--- config.mk ---
export PLATFORM = asap7
export DESIGN_NAME = alu_result_tx
export DESIGN_NICKNAME = d
export VERILOG_FILES = /design/src/rtl/alu_result_tx.sv
export SDC_FILE = /design/constraint.sdc
export NUM_CORES = 1
export LEC_CHECK = 0
export ABC_AREA = 0
export BUFFER_PORTS_ARGS = -buffer_cell BUFx2_ASAP7_75t_R
export CORE_MARGIN = 1
export CORE_UTILIZATION = 47
export CORNER = BC
export DETAILED_ROUTE_END_ITERATION = 16
export GPL_TIMING_DRIVEN = 0
export PLACE_DENSITY = 0.79
export SYNTH_ARGS = -nofsm -noshare
export SYNTH_HDL_FRONTEND = slang
export SYNTH_SLANG_ARGS = --single-unit
--- constraint.sdc ---
# times in ps, capacitances in fF
create_clock -name clk -period 200 [get_ports clk]
set_clock_uncertainty 20 [all_clocks]
set_input_delay 60 -clock clk [delete_from_list [all_inputs] [get_ports clk]]
set_output_delay 60 -clock clk [all_outputs]
set_load 0.5 [all_outputs]
--- src/rtl/alu_result_tx.sv ---
// Buffers ALU results ({carry, res}) in a small FIFO and serializes each one
// as a 3-byte, LSB-first frame on a registered valid/ready byte stream.
module alu_result_tx #(
    parameter int FIFO_DEPTH = 2
) (
    input  logic        clk,
    input  logic        rst_n,
    input  logic        res_valid,
    output logic        res_ready,
    input  logic [17:0] res_q,
    input  logic        carry_q,
    output logic [7:0]  out_byte,
    output logic        out_valid,
    input  logic        out_ready,
    output logic        out_last,
    output logic        busy
);

    // state  | meaning
    // IDLE   | nothing in flight, waiting for a FIFO entry
    // ST_B0  | presenting res[7:0]
    // ST_B1  | presenting res[15:8]
    // ST_B2  | presenting {5'b0, carry, res[17:16]}, out_last high
    typedef enum logic [1:0] {IDLE, ST_B0, ST_B1, ST_B2} state_t;

    localparam int AW = $clog2(FIFO_DEPTH);
    localparam int CW = AW + 1;

    logic [18:0]   mem [FIFO_DEPTH];
    logic [AW-1:0] wr_ptr, rd_ptr;
    logic [CW-1:0] count;
    logic          full, empty, push, pop, hs;
    logic [18:0]   head;

    state_t      state, state_nx;
    logic [18:0] hold, hold_nx;
    logic [7:0]  byte_nx;
    logic        valid_nx, last_nx;

    assign full      = (count == CW'(FIFO_DEPTH));
    assign empty     = (count == '0);
    assign res_ready = ~full;
    assign push      = res_valid & ~full;
    assign hs        = out_valid & out_ready;
    assign head      = mem[rd_ptr];
    assign busy      = ~empty | (state != IDLE);

    always_ff @(posedge clk) begin
        if (push)
            mem[wr_ptr] <= {carry_q, res_q};
    end

    // Pointers wrap naturally because FIFO_DEPTH is a power of 2.
    always_ff @(posedge clk or negedge rst_n) begin
        if (!rst_n) begin
            wr_ptr <= '0;
            rd_ptr <= '0;
            count  <= '0;
        end else begin
            if (push)
                wr_ptr <= wr_ptr + AW'(1);
            if (pop)
                rd_ptr <= rd_ptr + AW'(1);
            case ({push, pop})
                2'b10:   count <= count + CW'(1);
                2'b01:   count <= count - CW'(1);
                default: count <= count;
            endcase
        end
    end

    always_ff @(posedge clk or negedge rst_n) begin
        if (!rst_n) begin
            state     <= IDLE;
            hold      <= '0;
            out_byte  <= '0;
            out_valid <= 1'b0;
            out_last  <= 1'b0;
        end else begin
            state     <= state_nx;
            hold      <= hold_nx;
            out_byte  <= byte_nx;
            out_valid <= valid_nx;
            out_last  <= last_nx;
        end
    end

    always_comb begin
        state_nx = state;
        hold_nx  = hold;
        byte_nx  = out_byte;
        valid_nx = out_valid;
        last_nx  = out_last;
        pop      = 1'b0;
        case (state)
            IDLE: begin
                if (!empty) begin
                    pop      = 1'b1;
                    hold_nx  = head;
                    byte_nx  = head[7:0];
                    valid_nx = 1'b1;
                    last_nx  = 1'b0;
                    state_nx = ST_B0;
                end
            end
            ST_B0: begin
                if (hs) begin
                    byte_nx  = hold[15:8];
                    state_nx = ST_B1;
                end
            end
            ST_B1: begin
                if (hs) begin
                    byte_nx  = {5'b0, hold[18:16]};
                    last_nx  = 1'b1;
                    state_nx = ST_B2;
                end
            end
            ST_B2: begin
                // Reload straight from the FIFO so frames run back-to-back.
                if (hs && !empty) begin
                    pop      = 1'b1;
                    hold_nx  = head;
                    byte_nx  = head[7:0];
                    valid_nx = 1'b1;
                    last_nx  = 1'b0;
                    state_nx = ST_B0;
                end else if (hs) begin
                    byte_nx  = '0;
                    valid_nx = 1'b0;
                    last_nx  = 1'b0;
                    state_nx = IDLE;
                end
            end
            default: state_nx = IDLE;
        endcase
    end

endmodule

==> flow_summary.toml, run 1 <==
[run_status]
status = "finished, violations left"
violations = "setup timing"

[clock_tree]
clock_sinks = 65
cts.htree.levels = 3
clockBufferDepth = 2
path_clk_slew_ps = 27
hold_buffers = 0
cts_tree = "built"
root_buffer = "BUFx2"
cts_buffers = 9
insertion_delay_ps = 47

[synth]
netlist.area_leader.share_pct = 25.2
synth_cells = 312
async_flop_share_pct = 41.5
ys_ff_latch = 65
ys_top_cells_by_area = "DFFHQNx1 25%, DFFASRHQNx1 23%, AO21x1 10%"
yosysMostFrequentCell = "AO21x1"
ys_types = 32
yosysTopAreaCell = "DFFHQNx1"
netlist_area_um2 = 43.9
synth_ff_type = "DFFHQNx1"
synth_commonest_cells = "50 x AO21x1, 39 x NOR2x1, 38 x DFFHQNx1"
synth_area_per_cell_um2 = 0.141
yosysSeqAreaShare_pct = 48.6
ys_warn_count = 1

[critical_path]
crit_path_max_fanout = 2
worstPathArrival_ps = 153
rrSetupSlack_ps = -14
setup.worst_path.end_class = "output port"
rr_worst_depth = 6
worstPathRequired_ps = 120
path_delay_family = "flip-flops"
worstReg2RegStart = "count[1]"
cp-start-kind = "register"
slowest_stage = "DFFASRHQNx1"
rr_endpoint = "out_byte[2]"
crit_path_max_incr_delay_ps = 53
crit_chain = "NAND2x2, BUFx6f, OR2x2, BUFx3"
crit_type = "register to output port"
critPathBufInv = 2

[place]
dp_hpwl_um = 562
place_congestion = 0.604
port_buffers = 34
place_area_um2 = 49.6
pre_cts_ws_ps = -20.4

[floorplan]
num_rows = 35
core_area_um2 = 90.8
die_x_um = 11.7
die_area_um2 = 136
boundaryPins = 35
die_y_um = 11.7
start_util_pct = 48.3

[sta]
max_freq_mhz = 4290
whs_ps = 2.25
grt_setup_unrepaired = "true"
setup_viol = 24
period_needed_ps = 233
setup_slack_ps = -33.3
finalHoldViolCount = 0
tightest_slew_ps = 87.2
relSlewSlack_pct = 72.7
fin_crit_sh_pct = 117
drv_slew = 0

[min_path]
hold_class = "input port to asynchronous set/reset pin"

[drt]
wl_per_cell_um = 1.66
postRouteAntennaNets = 0
drc = 0
route.m4.wl_um = 73
wl_m2_um = 314
vias = 2991
m3_length_um = 390
wirelength_um = 801
drt-vias-per-instance = 6.21
drtIter0Drc = 41
drtPass1Iterations = 4

[finish]
fin_nets = 430
utilization_pct = 60.0
drive_above_1_share_pct = 35.2
insertedDiodeCount = 0
postLayoutCellArea_um2 = 54.5
syn2layout_area_growth_pct = 24.2

[power]
static-leakage-power_nw = 30.9
power_density_nw_per_um2 = 55800
vdd_drop_max_uv = 14000

[global_routing]
grt_use_m4_pct = 2.13
grtUsagem3_pct = 14.2
grt_use_total_pct = 7.38
grt_overflow = 0
grt_pass1_wl_um = 1280
globalRoutem2Util_pct = 17.2
grt_pass1_vias = 2733
top_usage_layer = "M2"
grt_start_max_net_pins = 28

[flow_run]
maxCapViolCount = 0
-- flip-flops by register name (all words and copies together) (netlist names) --
| signal | cells |
|---|---|
| wr_ptr | 1 |
| state | 2 |
| rd_ptr | 1 |
| out_valid | 1 |
| hold | 11 |
| out_last | 1 |
| count | 2 |
| mem | 38 |
| out_byte | 8 |
-- through the flow --
| step | std cells | TNS (ps) | total power [mW] |
|---|---|---|---|
| finish | 482 | -231 | 3.04 |
| detailed placement | 442 | -137 | 2.48 |
| global route | 482 | -358 | 3.14 |
| global placement | 442 | -122 | 2.46 |
| CTS | 468 | -123 | 2.95 |
| floorplan | 338 | 0 | 2.28 |
-- layout make-up --
type	instances	area, um^2
plain buffers	18	2.33
clock buffers	12	1.44
clock inverters	4	0.365
fillers	500	36.3
inverters	27	1.24
multi-input cells	200	19.8
flip-flops and latches	65	21.3
well taps	70	2.04
tie cells	27	1.18
repair buffers	59	4.80
-- cell usage in the layout, fill, tap and decap left out, types with 10 or more instances in the layout --
cell type | synthesis | routed
AO21x1 | 50 | 50
BUFx2 | 8 | 44
NOR2x1 | 39 | 38
DFFHQNx1 | 38 | 38
BUFx3 | 7 | 30
DFFASRHQNx1 | 27 | 27
TIEHIx1 | 1 | 27
INVx1 | 25 | 24
AND3x1 | 15 | 15
AND2x2 | 13 | 13
AOI21x1 | 10 | 10
OR3x1 | 10 | 10
-- worst max path at each step --
stage | endpoint | slack [ps] | startpoint | depth (start not counted)
global placement | busy | -19 | count[1] | 4
finish | busy | -33 | count[1] | 4
floorplan | busy | 3 | count[1] | 3
global route | busy | -39 | count[1] | 4
CTS | busy | -34 | count[0] | 4
detailed placement | busy | -20 | count[1] | 4
-- power by group --
part / leakage, nW / internal (mW) / switching [mW] / total [mW]
sequential: 9.18 / 0.931 / 0.172 / 1.10
combinational: 20.3 / 0.853 / 0.705 / 1.56
clock: 1.44 / 0.186 / 0.196 / 0.383
total: 30.9 / 1.97 / 1.07 / 3.04
-- layer usage --
layer / share of wire, % / up-vias
M4: 9.1 / 23
M6: 0 / 0
M2: 39 / 1603
M7: 0 / -
M1: - / 1206
M5: 2.7 / 0
M3: 49 / 159
-- cell families after synthesis --
family / Yosys count / synth area share [%]
and+or+nand+nor: 102 / 21.2
AOI/OAI and AO/OA: 94 / 22.1
DFF: 65 / 48.6
buffers and inverters: 46 / 6.74
xor gates and xnor gates: 3 / 1.10
adders and majority gates: 1 / 0.299
other: 1 / 0.0996
-- repair_timing --
item | CTS | global route
gates cloned | 0 | 1
gates resized for setup | 19 | 12
setup endpoints to repair | 10 | 49
pin swaps | 2 | 5
setup buffers | 10 | 14
No activity file was read; power rests on OpenSTA's default activity.
==> inputs of run 2 (changes only) <==
--- a/config.mk
+++ b/config.mk
@@ -5,8 +5,9 @@
 export SDC_FILE = /design/constraint.sdc
 export NUM_CORES = 1
 export LEC_CHECK = 0
-export ABC_AREA = 0
+export ABC_AREA = 1
 export BUFFER_PORTS_ARGS = -buffer_cell BUFx2_ASAP7_75t_R
+export CAP_MARGIN = 5
 export CORE_MARGIN = 1
 export CORE_UTILIZATION = 47
 export CORNER = BC
==> flow_summary.toml, run 2 <==
[run_status]
status = "finished, violations left"
violations = "setup timing"

[sta]
grt_setup_unrepaired = "true"
setup_slack_ps = -23.4
drv_slew = 0
fin_crit_sh_pct = 112
whs_ps = 2.16
tightest_slew_ps = 94.2
period_needed_ps = 223
finalHoldViolCount = 0
max_freq_mhz = 4480
setup_viol = 34
relSlewSlack_pct = 70.6

[place]
place_area_um2 = 51.2
dp_hpwl_um = 555
dp.cells = 458
port_buffers = 34
place_congestion = 0.552

[synth]
synth_commonest_cells = "64 x NOR2x1, 61 x AO21x1, 38 x DFFHQNx1"
synth_ff_type = "DFFHQNx1"
ys_warn_count = 1
yosysSeqAreaShare_pct = 46.8
yosysTopAreaCell = "DFFHQNx1"
ys_top_cells_by_area = "DFFHQNx1 24%, DFFASRHQNx1 22%, NOR2x1 12%"
ys_types = 27
synth_area_per_cell_um2 = 0.140
netlist_area_um2 = 45.5
ys_ff_latch = 65
synth_cells = 326
netlist.area_leader.share_pct = 24.3
async_flop_share_pct = 41.5
yosysMostFrequentCell = "NOR2x1"

[min_path]
hold_class = "input port to asynchronous set/reset pin"

[power]
seq_power_share_pct = 35.2
netSwitchingFraction_pct = 37.9
switchingPower_mw = 1.19
intPower_mw = 1.95
power_density_nw_per_um2 = 54700
vdd_drop_max_uv = 14200
p_clk_share_pct = 9.6
static-leakage-power_nw = 31.5
pwr-share-comb_pct = 55.2

[clock_tree]
insertion_delay_ps = 45
root_buffer = "BUFx2"
cts.htree.levels = 3
path_clk_slew_ps = 25
clock_sinks = 65
cts_buffers = 9
cts_tree = "built"
clockBufferDepth = 2
hold_buffers = 0

[drt]
drc = 0
postRouteAntennaNets = 0
wl_per_cell_um = 1.61
drtIter0Drc = 34
wirelength_um = 818
vias = 3001
drt-vias-per-instance = 5.92
drtPass1Iterations = 3

[finish]
insertedDiodeCount = 0
layoutNonFillerInstCount = 507
fin_nets = 453
regArea_um2 = 21.3
postLayoutCellArea_um2 = 57.5
drive_above_1_share_pct = 31.3
largest_reg_flops = 38
syn2layout_area_growth_pct = 26.3
layout_common_cells = "63 x NOR2x1, 61 x AO21x1, 49 x BUFx2"
multiInputGateArea_um2 = 21.1
final_common_cell = "NOR2x1"
fillCellCount = 470
largest-register = "mem"
top_regs = "mem x38, hold x11, out_byte x8"

[critical_path]
critPathBufInv = 3
crit_path_max_incr_delay_ps = 52
path_delay_family = "flip-flops"
slowest_stage = "DFFASRHQNx1"
cp_common_cell = "BUFx3"
cp-start-kind = "register"
setup.worst_path.end_class = "output port"
worstPathArrival_ps = 143
crit_path_max_fanout = 3
crit_type = "register to output port"
worstPathRequired_ps = 120
crit_chain = "BUFx3, INVx3, NAND2x2, BUFx3"

[global_routing]
grt_use_total_pct = 7.50
grt_pass1_vias = 2844
grt_start_max_net_pins = 28
grt_overflow = 0
grt_pass1_wl_um = 1330

[floorplan]
die_x_um = 11.8
start_util_pct = 47.9
die_area_um2 = 140
core_area_um2 = 95.0
die_y_um = 11.8
num_rows = 36
boundaryPins = 35

[flow_run]
maxCapViolCount = 0
-- run 2: final cells by class --
type	count	share of cell area (%)
Clock buffer	14	2.13
Tap cell	72	3.65
Inverter	30	2.38
Multi-Input combinational cell	211	36.6
Sequential cell	65	37.1
Clock inverter	2	0.254
Timing Repair Buffer	70	11.5
Tie cell	27	2.05
Buffer	16	4.34
-- run 2: metrics by stage --
stage	TNS, ps	setup slack, ps	utilization, %	power (mW)
after floorplan	0	4.74	-	2.39
after global placement	-444	-23.2	53.9	2.56
after detailed placement	-492	-23.5	53.9	2.58
after CTS	-139	-24.9	58.7	3.05
after global routing	-509	-30.8	60.5	3.26
final	-228	-23.4	60.5	3.14
-- run 2: path summary, 6_finish.rpt --
kind | cells past startpoint | slack [ps] | startpoint | end
worst max-delay path | 4 | -23 | count[1] | res_ready
worst min-delay path | 1 | 2 | rst_n | out_byte[6]
worst max register to register | 10 | -12 | count[1] | mem[1][12]
worst min register to register | 1 | 19 | out_last | out_last
max in group asynchronous | 1 | 132 | rst_n | hold[17]
min in group clk | 2 | 7 | res_q[6] | mem[0][6]
-- run 2: cells by family after synthesis --
| kind of cell | Yosys count | share of synthesized area [%] |
|---|---|---|
| XOR/XNOR | 3 | 1.06 |
| AND/OR/NAND/NOR | 97 | 19.9 |
| flip-flops | 65 | 46.8 |
| buffers and inverters | 49 | 7.36 |
| other | 1 | 0.0961 |
| AO/OA/AOI/OAI | 111 | 24.8 |
-- run 2: power groups by stage --
stage / clock network (mW) / logic, mW / registers (mW)
floorplan: 0 / 1.28 / 1.11
global placement: 0 / 1.44 / 1.12
detailed placement: 0 / 1.45 / 1.13
CTS: 0.304 / 1.64 / 1.11
global route: 0.317 / 1.82 / 1.12
finish: 0.302 / 1.74 / 1.11
-- run 2: metal layers --
metal	wire [um]	GRT usage, %	share of wire [%]
M7	0	0	0
M6	0	0	0
M5	27	2.71	3.3
M4	77	2.01	9.4
M3	392	14.3	48
M2	321	17.9	39
-- run 2: repair_timing --
action	in CTS	in global routing
pin swaps	6	7
cloned	3	1
resized for setup	27	15
endpoints found under the setup margin	39	66
setup buffers	21	12
==> inputs of run 3 (changes only) <==
--- a/config.mk
+++ b/config.mk
@@ -17,3 +17,4 @@
 export SYNTH_ARGS = -nofsm -noshare
 export SYNTH_HDL_FRONTEND = slang
 export SYNTH_SLANG_ARGS = --single-unit
+export TNS_END_PERCENT = 10
==> constraint.sdc (replaced) <==
# times in ps, capacitances in fF
create_clock -name clk -period 270 [get_ports clk]
set_clock_uncertainty 20 [all_clocks]
set_input_delay 81 -clock clk [delete_from_list [all_inputs] [get_ports clk]]
set_output_delay 81 -clock clk [all_outputs]
set_load 0.5 [all_outputs]
==> flow_summary.toml, run 3 (synthesized netlist as in run 2, its figures left out) <==
[floorplan]
core_area_um2 = 95.0
boundaryPins = 35
num_rows = 36
die_x_um = 11.8
start_util_pct = 47.9
die_area_um2 = 140
die_y_um = 11.8

[min_path]
hold_class = "register to register"

[sta]
drv_slew = 0
period_needed_ps = 262
relSlewSlack_pct = 72.0
max_freq_mhz = 3820
tightest_slew_ps = 89.6
finalSetupTns_ps = 0
fin_crit_sh_pct = 97.0
setup_viol = 0
grt_setup_unrepaired = "false"
setup_slack_ps = 8.12
finalHoldViolCount = 0

[clock_tree]
cts_tree = "built"
hold_buffers = 0
postCtsSetupRepairBufs = 0
path_clk_slew_ps = 25
cts_buffers = 9
cts_resized = 0
clockBufferDepth = 2
cts.htree.levels = 3
root_buffer = "BUFx2"
insertion_delay_ps = 45
clock_sinks = 65

[finish]
fillCellCount = 488
layout_common_cells = "64 x NOR2x1, 61 x AO21x1, 56 x BUFx2"
utilization_pct = 55.4
drive_above_1_share_pct = 24.6
largest_reg_flops = 38
syn2layout_area_growth_pct = 15.6
fin_nets = 420
insertedDiodeCount = 0
top_regs = "mem x38, hold x11, out_byte x8"
largest-register = "mem"
final_common_cell = "NOR2x1"

[critical_path]
cp-start-kind = "register"
setup.worst_path.end_class = "output port"
crit_path_max_fanout = 7
crit_type = "register to output port"
slowest_stage = "DFFASRHQNx1"
critPathBufInv = 1
worstPathRequired_ps = 169
worstPathArrival_ps = 161
crit_path_max_incr_delay_ps = 58
crit_chain = "AND2x4, NAND2x2, BUFx2"
path_delay_family = "flip-flops"

[global_routing]
grt_pass1_wl_um = 1250
grt_pass1_vias = 2689
grt_start_max_net_pins = 28
grt_overflow = 0
grt_use_total_pct = 7.04

[flow_run]
maxCapViolCount = 0

[drt]
drt-vias-per-instance = 5.95
drtIter0Drc = 40
postRouteAntennaNets = 0
wl_per_cell_um = 1.56
drtPass1Iterations = 3
wirelength_um = 738
vias = 2818
drc = 0

[place]
place_congestion = 0.552
port_buffers = 34
dp_hpwl_um = 555
pre_cts_ws_ps = 25.5

[run_status]
status = "completed"

[power]
power_density_nw_per_um2 = 40100
static-leakage-power_nw = 26.4
vdd_drop_max_uv = 9450
[run 3: path summary, 6_finish.rpt]
| path | startpoint | to | slack [ps] | cells past startpoint |
|---|---|---|---|---|
| setup / recovery | count[1] | busy | 8 | 3 |
| hold reg to reg | out_last | out_last | 19 | 1 |
| hold / removal | out_last | out_last | 19 | 1 |
| min in group asynchronous | rst_n | out_byte[6] | 24 | 1 |
| max in group asynchronous | rst_n | hold[8] | 183 | 1 |
| setup reg to reg | count[1] | mem[1][12] | 61 | 8 |
[run 3: layout make-up]
type,instances,area (um^2),share of cell area (%)
buffer,19,2.01,3.82
clock buffer,14,1.22,2.33
clock inverter,2,0.146,0.277
tie,27,1.18,2.24
multi-input combinational,211,20.8,39.6
tap,72,2.10,3.99
timing repair buffer,34,2.48,4.71
inverter,30,1.34,2.55
sequential,65,21.3,40.5
[run 3: where the power goes]
group          total, mW  switching, mW  internal, mW
Combinational       1.07          0.566         0.503
Sequential         0.819          0.133         0.686
Clock              0.224          0.128        0.0958
[run 3: metal layers]
layer  global-route usage [%]  part of all wire (%)  routed length, um  vias to the layer above
M1                          -                     -                  -                     1168
M2                       16.6                    40                293                     1477
M3                       13.0                    46                338                      146
M4                       2.36                    10                 74                       27
M5                       2.92                   4.3                 32                        0
M6                          0                     0                  0                        0
M7                          0                     0                  0                        -
[run 3: through the flow]
step           instance area (um^2)  hold WS (ps)  instances  total power [mW]
6_report                       52.6          19.1        474              2.11
5_1_grt                        52.6          21.1        474              2.20
3_3_place_gp                   51.2          19.4        458              1.90
3_5_place_dp                   51.2          19.6        458              1.91
2_1_floorplan                  46.7          18.1        352              1.77
4_1_cts                        52.6          19.7        474              2.13
